`src/rtl/rng_dispenser.sv`:
```
// rng_dispenser: keeps up to two 96-bit PRNG blocks buffered and hands them out as W-bit words.
module rng_dispenser #(
  parameter int unsigned W       = 32,
  parameter int unsigned TIMEOUT = 64
) (
  input  logic          clk,
  input  logic          rst,
  input  logic          seed_load,
  input  logic [95:0]   seed,
  output logic          prng_req,
  output logic [95:0]   prng_seed,
  output logic          prng_mod,
  input  logic          prng_rdy,
  input  logic [95:0]   prng_data,
  output logic          rnd_valid,
  input  logic          rnd_ready,
  output logic [W-1:0]  rnd_data,
  output logic [1:0]    level,
  output logic          err
);

  localparam int unsigned BW = 96;
  localparam int unsigned N  = BW / W;
  localparam int unsigned KW = (N > 1) ? $clog2(N) : 1;
  localparam int unsigned TW = $clog2(TIMEOUT + 1);

  typedef enum logic [1:0] {UNSEEDED, REQ, WAIT, HOLD} state_t;

  state_t          st, st_nxt;
  logic [BW-1:0]   sreg, sreg_nxt;
  logic [BW-1:0]   b0, b0_nxt;
  logic [BW-1:0]   b1, b1_nxt;
  logic [1:0]      lvl_nxt, lvl_pop;
  logic [KW-1:0]   k, k_nxt;
  logic [TW-1:0]   tmr, tmr_nxt;
  logic            err_nxt;
  logic            disc, disc_nxt;
  logic            hs, rsp, tmo;

  // Word k of a block, MSB-first.
  function automatic logic [W-1:0] pick(input logic [BW-1:0] blk, input logic [KW-1:0] idx);
    logic [W-1:0] w;
    w = '0;
    for (int i = 0; i < int'(N); i++) begin
      if (idx == KW'(i)) w = blk[BW-1-W*i -: W];
    end
    return w;
  endfunction

  // Next-state: consumer pop first, then PRNG capture, then seed_load flush on top.
  always_comb begin
    st_nxt   = st;
    sreg_nxt = sreg;
    b0_nxt   = b0;
    b1_nxt   = b1;
    lvl_nxt  = level;
    k_nxt    = k;
    tmr_nxt  = '0;
    err_nxt  = err;
    disc_nxt = disc;
    hs       = rnd_valid & rnd_ready;
    rsp      = (st == WAIT) & prng_rdy;
    tmo      = (st == WAIT) & ~prng_rdy & (tmr == TW'(TIMEOUT - 1));

    if (hs) begin
      if (k == KW'(N - 1)) begin
        k_nxt   = '0;
        b0_nxt  = b1;
        lvl_nxt = level - 2'd1;
      end else begin
        k_nxt = k + KW'(1);
      end
    end
    lvl_pop = lvl_nxt;

    case (st)
      UNSEEDED: begin
        st_nxt = UNSEEDED;
      end
      REQ: begin
        st_nxt = WAIT;
      end
      WAIT: begin
        tmr_nxt = tmr + TW'(1);
        if (rsp) begin
          tmr_nxt  = '0;
          st_nxt   = REQ;
          disc_nxt = 1'b0;
          if (!disc) begin
            if (lvl_pop == 2'd0) b0_nxt = prng_data;
            else                 b1_nxt = prng_data;
            lvl_nxt  = lvl_pop + 2'd1;
            sreg_nxt = prng_data;
            if (lvl_nxt == 2'd2) st_nxt = HOLD;
          end
        end else if (tmo) begin
          tmr_nxt  = '0;
          err_nxt  = 1'b1;
          st_nxt   = REQ;
          disc_nxt = 1'b0;
        end
      end
      HOLD: begin
        if (lvl_pop != 2'd2) st_nxt = REQ;
      end
      default: begin
        st_nxt = UNSEEDED;
      end
    endcase

    if (seed_load) begin
      sreg_nxt = seed;
      lvl_nxt  = 2'd0;
      k_nxt    = '0;
      err_nxt  = 1'b0;
      case (st)
        // The request pulse is already on the wire this cycle; its answer must be dropped.
        REQ: begin
          st_nxt   = WAIT;
          disc_nxt = 1'b1;
        end
        // A response (or timeout) this cycle ends the in-flight request right away.
        WAIT: begin
          if (rsp || tmo) begin
            st_nxt   = REQ;
            disc_nxt = 1'b0;
          end else begin
            st_nxt   = WAIT;
            disc_nxt = 1'b1;
          end
        end
        default: begin
          st_nxt   = REQ;
          disc_nxt = 1'b0;
        end
      endcase
    end
  end

  // State and registered outputs.
  always_ff @(posedge clk) begin
    if (rst) begin
      st        <= UNSEEDED;
      sreg      <= '0;
      b0        <= '0;
      b1        <= '0;
      k         <= '0;
      tmr       <= '0;
      disc      <= 1'b0;
      prng_req  <= 1'b0;
      prng_mod  <= 1'b0;
      prng_seed <= '0;
      rnd_valid <= 1'b0;
      rnd_data  <= '0;
      level     <= 2'd0;
      err       <= 1'b0;
    end else begin
      st        <= st_nxt;
      sreg      <= sreg_nxt;
      b0        <= b0_nxt;
      b1        <= b1_nxt;
      k         <= k_nxt;
      tmr       <= tmr_nxt;
      disc      <= disc_nxt;
      prng_req  <= (st_nxt == REQ);
      prng_mod  <= (st_nxt == REQ);
      prng_seed <= sreg_nxt;
      rnd_valid <= (lvl_nxt != 2'd0);
      rnd_data  <= (lvl_nxt != 2'd0) ? pick(b0_nxt, k_nxt) : '0;
      level     <= lvl_nxt;
      err       <= err_nxt;
    end
  end

endmodule
```
`config.mk`:
```
export PLATFORM = ihp-sg13g2
export DESIGN_NAME = rng_dispenser
export DESIGN_NICKNAME = d
export VERILOG_FILES = /design/src/rtl/rng_dispenser.sv
export SDC_FILE = /design/constraint.sdc
export NUM_CORES = 1
export LEC_CHECK = 0
export ABC_AREA = 1
export BUFFER_PORTS_ARGS = -buffer_cell sg13g2_buf_4
export CAP_MARGIN = 20
export CELL_PAD_IN_SITES_DETAIL_PLACEMENT = 1
export CELL_PAD_IN_SITES_GLOBAL_PLACEMENT = 1
export CORE_ASPECT_RATIO = 0.6
export CORE_UTILIZATION = 45
export DETAILED_ROUTE_END_ITERATION = 8
export PLACE_DENSITY_LB_ADDON = 0.1
export SYNTH_ARGS = -nofsm -noshare
export SYNTH_HDL_FRONTEND = slang
export SYNTH_SLANG_ARGS = --single-unit
```
`constraint.sdc`:
```
create_clock -name clk -period 1.5 [get_ports clk]
set_input_delay 0 -clock clk [delete_from_list [all_inputs] [get_ports clk]]
set_output_delay 0 -clock clk [all_outputs]
set_load 0.005 [all_outputs]
```
# After elaboration in Yosys (flattened, before gate mapping)
# Index checks and enable logic that the tools add are counted.
[classes] add_sub_neg=4 n_eq_ne=11 mux=37 n_bitwise=10 n_reduce_logical=15
[ops] cell="$mux 96" count=10
[ops] cell="$mux 32" count=3
[ops] cell="$mux 2" count=16
[ops] cell="$eq 2x2->1 const B" count=5
[ops] cell="$pmux 2 s4" count=1
[ops] cell="$add 7x1->7 const B" count=1
[ops] cell="$eq 7x6->1 const B" count=1
[ops] cell="$eq 2x1->1 const B" count=3
[ops] cell="$logic_not 2->1" count=3
[ops] cell="$not 1->1" count=6
[ops] cell="$reduce_and 3->1" count=2
[ops] cell="$reduce_bool 2->1" count=3
[ops] cell="$mux 1" count=5
[ops] cell="$add 2x1->2 const B" count=2
[ops] cell="$and 1x1->1" count=4
[ops] cell="$ne 2x2->1 const B" count=2
[ops] cell="$pmux 2 s2" count=1
[ops] cell="$reduce_and 4->1" count=1
[ops] cell="$reduce_or 2->1" count=2
[ops] cell="$reduce_or 4->1" count=1
[ops] cell="$reduce_bool 3->1" count=1
[ops] cell="$pmux 1 s2" count=1
[ops] cell="$reduce_and 2->1" count=1
[ops] cell="$sub 2x1->2 const B" count=1
[ops] cell="$logic_or 1x1->1" count=1
[totals] reg_bits=337 output_inout_bits=134 wordCells=89

# Longest topological paths before layout
# Gate-level depths: netlist (run 1).
[depth] depth_word=11 depth_mapped=14 ltp_nobuf=12

# Worst setup path after synthesis (run 1)
# Ideal clock, no wire load.
[synth_timing] path_kind="reg2reg" from="register rnd_valid" to="register rnd_data[11]" setup_ps=118 arrival_ps=1154 required_time_ps=1382 path_slack_ps=228 path_stages_with_launch=14 n_path_buf=4 cell_sequence="dfrbpq_1 > nand2_2 > nor2b_2 > nand2_1 > buf_2 > nand2_2 > nand3_1 > buf_4 > buf_16 > buf_8 > nand2_1 > nand3_1 > nor2b_1 > nor2b_2"
[synth_via] elab_chain_len=10
[synth_rtl] element="from (decl)" line_no="15" source="output logic rnd_valid,"
[synth_rtl] element="from (signal assigned)" line_no="168" source="rnd_valid <= (lvl_nxt != 2'd0);"
[synth_rtl] element="$and 1x1->1 *" line_no="61" source="hs = rnd_valid & rnd_ready;"
[synth_rtl] element="$mux 2" line_no="65" source="if (hs) begin"
[synth_rtl] element="$add 2x1->2 / $logic_not 2->1 (equally long branches)" line_no="92, 90"
[synth_rtl] element="$mux 2 / $mux 96 (equally long branches)" line_no="89, 90"
[synth_rtl] element="$mux 2 / $mux 96 (equally long branches)" line_no="85, 89"
[synth_rtl] element="$mux 2 / $mux 96 (equally long branches)" line_no="76, 85"
[synth_rtl] element="$mux 2 / $mux 96 (equally long branches)" line_no="111, 76"
[synth_rtl] element="$reduce_bool 2->1 / $mux 32 (equally long branches)" line_no="169, 45"
[synth_rtl] element="$not 1->1 (no line) / $mux 32 (equally long branches)"
[synth_rtl] element="$reduce_or 2->1 (no line) / $mux 32 (equally long branches)"
[synth_rtl] element="to (signal assigned)" line_no="169" source="rnd_data <= (lvl_nxt != 2'd0) ? pick(b0_nxt, k_nxt) : '0;"
[synth_rtl] element="to (decl)" line_no="17" source="output logic [W-1:0] rnd_data,"
# Mark *: on every way between the ends. The rest lies on a longest branch, timed or not.
# A chain may end at the register's enable or synchronous reset.

# Worst setup path in the final report (run 1)
[layout_timing] from="register rnd_valid" to="register rnd_data[0]"
# The elaborated chain is that of the path after synthesis.

==> flow_summary.rst, run 1 <==
.. list-table::
   :header-rows: 1

   * - Metric
     - Value
   * - GR Util All Layers
     - 16.5%
   * - Biggest fanout along the worst timing path
     - 8
   * - Portion of the clock cycle consumed by the worst path in the final layout
     - 120%
   * - Die area
     - 89800 um2
   * - Weighted congestion at the end of routability-driven global placement
     - 0.559
   * - Leakage power
     - 1140 nW
   * - Post-Place Cells
     - 2943
   * - Clock-pin transition on the worst setup and hold timing paths
     - 0.03 ns
   * - Aggregate global routing overflow
     - 0
   * - Largest net degree at the start of global routing
     - 9
   * - Die Y-Extent
     - 239 um
   * - Floorplan row count
     - 53
   * - Post-synth top area share
     - 52.8%
   * - DRC violations left
     - 0
   * - Total wire length after detailed routing
     - 138000 um
   * - Floorplan core area
     - 68100 um2
   * - CP Capture Type
     - register
   * - Required arrival time at the worst endpoint
     - 1.66 ns
   * - Metal4 routed WL
     - 14200 um
   * - Most repeated cell in the gate-level netlist after synthesis
     - sg13g2_dfrbpq_1
   * - Cells traversed along the worst timing path
     - nand2_2, nor2b_2, nand2_2, buf_8, buf_8, buf_2, buf_4, nor2_1, a21oi_1, nand2_1, nand3_1, nand2_1, nor2b_2, nor2b_1
   * - Clock Skews
     - 0.00939 ns
   * - Initial standard-cell utilization of the core
     - 46.0%
   * - Number of antenna violations at the first check in global routing
     - 1
   * - Number of buffers inserted by port buffering
     - 330
   * - Final setup slack of the worst path
     - -0.304 ns
   * - Run status
     - complete, but fails checks
   * - Setup repair after global routing missed its margin
     - true
   * - Crit start category
     - register
   * - Delay of the slowest critical-path stage
     - 0.20 ns
   * - Yosys warnings
     - 1
   * - Top-level I/O count
     - about 330
   * - Average wire per cell in the routed design
     - between 40 and 50 um
   * - Post-synth top flop
     - sg13g2_dfrbpq_1
   * - Violated checks
     - negative setup slack
   * - Die width
     - 375 um
   * - Number of pins with negative max-slew slack in the final report
     - 0
   * - CP max stage cell
     - sg13g2_dfrbpq_2
   * - Largest area contributor in the netlist
     - sg13g2_dfrbpq_1
   * - Max-cap viol count
     - 0
   * - Worst Max-Slew Pin Slew
     - 0.430 ns
   * - Setup CP Type
     - register to register
   * - DP HPWL
     - 77500 um
   * - Final setup vio count
     - 181
   * - Mapped Avg Cell Area
     - 15.7 um2
   * - Final design utilization
     - 74.2%
   * - Fraction of layout instances using a drive strength above 1
     - between 20% and 30%
   * - Level count of the clock H-tree
     - 3
   * - Time the worst path needs with I/O delays and setup
     - 1.80 ns
   * - Clock sink total
     - approximately 340
   * - Number of global-route vias before repair
     - just over 20000
   * - Maximum vdd drop
     - 11100 uV
   * - Via count of the routed design
     - roughly 22000
   * - Sum of routed wire segments on Metal2
     - 70600 um
   * - Max Root-Sink Buffers
     - 3
   * - Antenna cell count
     - 0
   * - Power density over cell area
     - roughly 470 nW/um2
   * - Final #Nets
     - 3497
   * - Most frequent cells after synthesis
     - sg13g2_dfrbpq_1 (337), sg13g2_a21oi_1 (294), sg13g2_inv_1 (201)
   * - Min-Delay Path Class
     - input pin to register
   * - Cell area after synthesis
     - approximately 31000 um2
   * - Average via count per standard cell
     - 6.65
   * - Final Hold Vio Count
     - 0
   * - Tightest slew margin relative to the limit
     - 82.8%
   * - Global-route wire length before repair
     - between 150000 and 200000 um
   * - Tap Cells
     - 0
   * - Area Overhead vs Synth
     - 61.5%
   * - Cell count after synthesis
     - 1994
   * - Sequential fraction of the synthesis area
     - 52.8%
   * - Synth unique cells
     - 28
   * - Endpoint arrival time on the critical path
     - 1.97 ns
   * - Max-fanout violation count
     - 0
   * - Wire length on Metal3
     - approximately 53000 um
   * - Initial drt markers
     - 2423
   * - Insertion delay of the later-clocked pin in the worst-skew pair
     - 0.29 ns
   * - CTS tree
     - done
   * - Fmax
     - 554 MHz
   * - Number of register bits inferred by synthesis
     - 337
   * - Clock buffer count from CTS
     - 52
   * - Top post-synthesis cells by area
     - sg13g2_dfrbpq_1 (53%), sg13g2_a21oi_1 (8.5%), sg13g2_nand2_1 (4.6%)
   * - Clock root cell
     - sg13g2_buf_16
   * - Final Non-Filler Cells
     - between 3000 and 4000
   * - Antenna Violating Nets Remaining
     - 0
   * - First-pass DRT Iterations
     - 5
[area by class of cell]
type                    count  area [um2]
clock inverters             1        5.44
repair buffers           1086       15600
inverters                 203        1130
multi-input cells        1283       12200
clock buffers              58        2630
flip-flops and latches    337       16500
tie cells                 337        2450
fillers                  4231       17500
[critical path, delay by kind of cell, from the launching register on]
kind,cells,cell delay [ns]
compound gates,1,0.10
buf+inv,4,0.44
flops,1,0.20
simple gates,9,0.91
[flip-flops by register name, summed over array words and instances, names as in the netlist, 2 cells and up]
signal	flops
b0	96
k	2
sreg	96
level	2
st	2
tmr	7
rnd_data	32
b1	96
[report_power, final]
group	internal, mW	total (mW)	switching [mW]
combinational	1.21	2.53	1.32
sequential	12.5	12.6	0.108
clock	5.63	8.79	3.17
[kinds of logic after synthesis]
logic type / Yosys count / synth area share, %
and+or+nand+nor: 790 / 22.6
AOI/OAI and AO/OA: 491 / 14.8
buffers and inverters: 373 / 9.77
DFF: 337 / 52.8
xor gates and xnor gates: 2 / 0.0928
other: 1 / 0.0232
[worst paths after layout]
| kind | slack [ns] | to | depth (start not counted) | startpoint |
|---|---|---|---|---|
| hold / removal | 0.26 | k[0] | 7 | rnd_ready |
| hold reg to reg | 0.28 | tmr[0] | 1 | tmr[0] |
| setup / recovery | -0.30 | rnd_data[0] | 14 | rnd_valid |
| setup reg to reg | -0.30 | rnd_data[0] | 14 | rnd_valid |
[placed cells by master, fill, tap and decap left out, types with 2 or more instances in the layout]
cell type             count
sg13g2_nor2b_1           32
sg13g2_nor2_2            20
sg13g2_nor2b_2           36
sg13g2_buf_1            315
sg13g2_nor3_1             5
sg13g2_inv_2              2
sg13g2_nor2_1           153
sg13g2_and3_1            96
sg13g2_a21oi_1          274
sg13g2_nand4_1           64
sg13g2_dfrbpq_2           3
sg13g2_dlygate4sd3_1    195
sg13g2_tiehi            337
sg13g2_buf_16           107
sg13g2_buf_2             76
sg13g2_o21ai_1          103
sg13g2_nand2_1          144
sg13g2_a21oi_2           20
sg13g2_nand3_1          146
sg13g2_nor3_2             3
sg13g2_buf_8             76
sg13g2_nand2b_1          12
sg13g2_dfrbpq_1         334
sg13g2_inv_1            200
sg13g2_buf_4            375
sg13g2_a22oi_1           94
sg13g2_nand2_2           77
[stage by stage]
stage	power, mW	hold WS [ns]	setup slack (ns)	TNS [ns]	cell area, um2
after global placement	14.4	0.181	-0.124	-3.17	41200
after global routing	24.3	0.261	-0.378	-40.27	50500
after CTS	23.3	0.00392	-0.0895	-0.648	48300
after floorplan	13.4	0.118	0.228	0	33700
final	23.9	0.255	-0.304	-24.65	50500
after detailed placement	14.4	0.187	-0.343	-13.37	41200
[metal layers]
metal | GRT usage, % | up-vias | part of all wire (%)
Metal1 | - | 9301 | -
Metal2 | 42.8 | 11000 | 51
Metal3 | 23.9 | 1638 | 38
Metal4 | 1.25 | 29 | 10
Metal5 | 0.162 | - | 0.52
[repair_timing]
| item | CTS | global route |
|---|---|---|
| resized for setup | 125 | 229 |
| pin swaps | 46 | 91 |
| hold buffers | 194 | 1 |
| endpoints found under the setup margin | 194 | 237 |
| endpoints found under the hold margin | 203 | 1 |
| setup buffers | 57 | 66 |
Note: power is estimated with default switching activity, not from simulation.
==> inputs of run 2 (changes only) <==
--- a/config.mk
+++ b/config.mk
@@ -10,10 +10,11 @@
 export CAP_MARGIN = 20
 export CELL_PAD_IN_SITES_DETAIL_PLACEMENT = 1
 export CELL_PAD_IN_SITES_GLOBAL_PLACEMENT = 1
-export CORE_ASPECT_RATIO = 0.6
+export CORE_ASPECT_RATIO = 1.75
+export CORE_MARGIN = 30
 export CORE_UTILIZATION = 45
 export DETAILED_ROUTE_END_ITERATION = 8
-export PLACE_DENSITY_LB_ADDON = 0.1
+export PLACE_DENSITY = 0.82
 export SYNTH_ARGS = -nofsm -noshare
 export SYNTH_HDL_FRONTEND = slang
 export SYNTH_SLANG_ARGS = --single-unit
==> flow_summary.rst, run 2 (synthesis results as in run 1) <==
.. list-table::
   :header-rows: 1

   * - Metric
     - Value
   * - Clock sink total
     - 337
   * - Clock root cell
     - sg13g2_buf_16
   * - Initial standard-cell utilization of the core
     - 45.3%
   * - Metal3 usage in global routing
     - 17.8%
   * - Level count of the clock H-tree
     - 3
   * - Required arrival time at the worst endpoint
     - ~1.6 ns
   * - Violated checks
     - negative setup slack
   * - Die Y-Extent
     - between 400 and 500 um
   * - Initial drt markers
     - 2502
   * - DRC violations left
     - 0
   * - Tightest slew margin relative to the limit
     - between 80% and 90%
   * - GR Util All Layers
     - 14.1%
   * - Area Overhead vs Synth
     - 62.8%
   * - Clock Skews
     - 0.0123 ns
   * - Via count of the routed design
     - 22400
   * - Fill cell count
     - 4175
   * - Number of antenna violations at the first check in global routing
     - 0
   * - CP Capture Type
     - register
   * - Floorplan core area
     - a little under 70000 um2
   * - Critical path buffer and inverter count
     - 4
   * - Fraction of layout instances using a drive strength above 1
     - 24.4%
   * - Portion of the clock cycle consumed by the worst path in the final layout
     - 123%
   * - Tap Cells
     - 0
   * - Setup repair after global routing missed its margin
     - true
   * - Final setup slack of the worst path
     - -0.351 ns
   * - Endpoint arrival time on the critical path
     - 1.98 ns
   * - Number of buffers inserted by port buffering
     - 330
   * - Power density over cell area
     - 472 nW/um2
   * - Metal2 global-route usage
     - 39.0%
   * - Worst Max-Slew Pin Slew
     - 0.318 ns
   * - Floorplan row count
     - 92
   * - Maximum vdd drop
     - 14100 uV
   * - Crit start category
     - register
   * - Insertion delay of the later-clocked pin in the worst-skew pair
     - around 0.29 ns
   * - Global-route wire length before repair
     - 167000 um
   * - Final Hold Vio Count
     - 0
   * - First-pass DRT Iterations
     - 5
   * - Biggest fanout along the worst timing path
     - 7
   * - Antenna cell count
     - 0
   * - CP most frequent cell
     - sg13g2_nand2_2
   * - Max-fanout violation count
     - 0
   * - Top-level I/O count
     - 331
   * - Power, Total
     - between 20 and 25 mW
   * - Die area
     - 106000 um2
   * - Total wire length after detailed routing
     - between 100000 and 150000 um
   * - DP HPWL
     - about 80000 um
   * - Average wire per cell in the routed design
     - between 40 and 50 um
   * - Max-cap viol count
     - 0
   * - Average via count per standard cell
     - between 6 and 7
   * - Final #Nets
     - roughly 3500
   * - Aggregate global routing overflow
     - 0
   * - Cell type group with the largest total delay on the critical path
     - simple AND/OR/NAND/NOR gates
   * - Number of pins with negative max-slew slack in the final report
     - 0
   * - Clock-pin transition on the worst setup and hold timing paths
     - 0.03 ns
   * - Registers with the highest flip-flop counts
     - b0 (96), b1 (96), sreg (96)
   * - Final setup vio count
     - ~200
   * - Weighted congestion at the end of routability-driven global placement
     - 0.578
   * - Commonest cells after routing, fill and taps aside
     - sg13g2_buf_4 (370), sg13g2_tiehi (337), sg13g2_dfrbpq_1 (334)
   * - GR peak layer
     - Metal2
   * - Antenna Violating Nets Remaining
     - 0
   * - Largest net degree at the start of global routing
     - 9
   * - Min-Delay Path Class
     - input pin to register
   * - Max Root-Sink Buffers
     - 3
   * - CP max stage cell
     - sg13g2_dfrbpq_2
   * - Run status
     - complete, but fails checks
   * - Leakage power
     - 1230 nW
   * - Clock buffer count from CTS
     - 52
   * - CTS tree
     - done
   * - Commonest non-fill, non-tap cell in the layout
     - sg13g2_buf_4
   * - Fmax
     - 540 MHz
   * - Delay of the slowest critical-path stage
     - between 0.2 and 0.25 ns
   * - Metal4 track demand over resource in global routing
     - 2.30%
   * - Die width
     - ~260 um
   * - Setup CP Type
     - register to register
   * - Worst setup slack before clock tree synthesis
     - -0.334 ns
   * - Time the worst path needs with I/O delays and setup
     - 1.85 ns
   * - Number of global-route vias before repair
     - 19400
   * - Cells traversed along the worst timing path
     - nand2_2, nor2b_2, buf_2, nand3b_1, nand2_2, buf_2, nand2_2, xor2_1, o21ai_1, buf_8, buf_8, nor2b_1
==> run 2: cell type report <==
type                            count  area (um2)  area share, %
Clock buffer                       58        2630           5.16
Clock inverter                      1        5.44         0.0107
Inverter                          203        1120           2.21
Multi-Input combinational cell   1283       12200           24.0
Sequential cell                   337       16500           32.4
Tie cell                          337        2450           4.80
Timing Repair Buffer             1052       16000           31.4
==> run 2: per-layer routing <==
layer | part of all wire (%) | wire length (um) | vias up
Metal1 | - | - | 9218
Metal2 | 51 | 73800 | 11300
Metal3 | 34 | 49800 | 1859
Metal4 | 15 | 21800 | 20
Metal5 | 0.054 | 79 | -
==> run 2: path summary, 6_finish.rpt <==
| path | startpoint | end | slack (ns) | cells after the start |
|---|---|---|---|---|
| hold reg to reg | sreg[28] | sreg[28] | 0.30 | 2 |
| setup / recovery | rnd_valid | rnd_data[26] | -0.35 | 12 |
| hold / removal | rnd_ready | k[0] | 0.07 | 5 |
| setup reg to reg | rnd_valid | rnd_data[26] | -0.35 | 12 |
==> run 2: per-stage QoR <==
stage	setup TNS, ns	instances	utilization (%)	cell area (um2)	hold slack [ns]
CTS	-3.38	3189	68.8	47600	0.0157
detailed placement	-9.89	2889	59.0	40800	0.175
global placement	-1.28	2887	59.0	40800	0.170
global route	-44.79	3271	73.7	50900	0.0394
floorplan	0	2330	-	33700	0.118
finish	-23.66	3271	73.7	50900	0.0674
==> run 2: worst reg2reg max path, delay by kind of cell, from the launching register on <==
kind	cells	stage delay [ns]
DFF	1	0.21
xor gates and xnor gates	1	0.13
AOI/OAI and AO/OA	1	0.18
buffers and inverters	4	0.49
and+or+nand+nor	6	0.69
==> run 2: report_power, final <==
part	internal (mW)	switching (mW)
Combinational	1.24	1.34
Sequential	12.5	0.113
Clock	5.63	3.20
Total	19.4	4.66
==> run 2: timing repair <==
action / 4_1_cts / 5_1_grt
hold buffers: 194 / 0
gates resized for setup: 84 / 318
setup buffers: 47 / 89
hold endpoints to repair: 212 / 0
pin swaps: 30 / 93
setup endpoints to repair: 153 / 223
cloned: 0 / 0
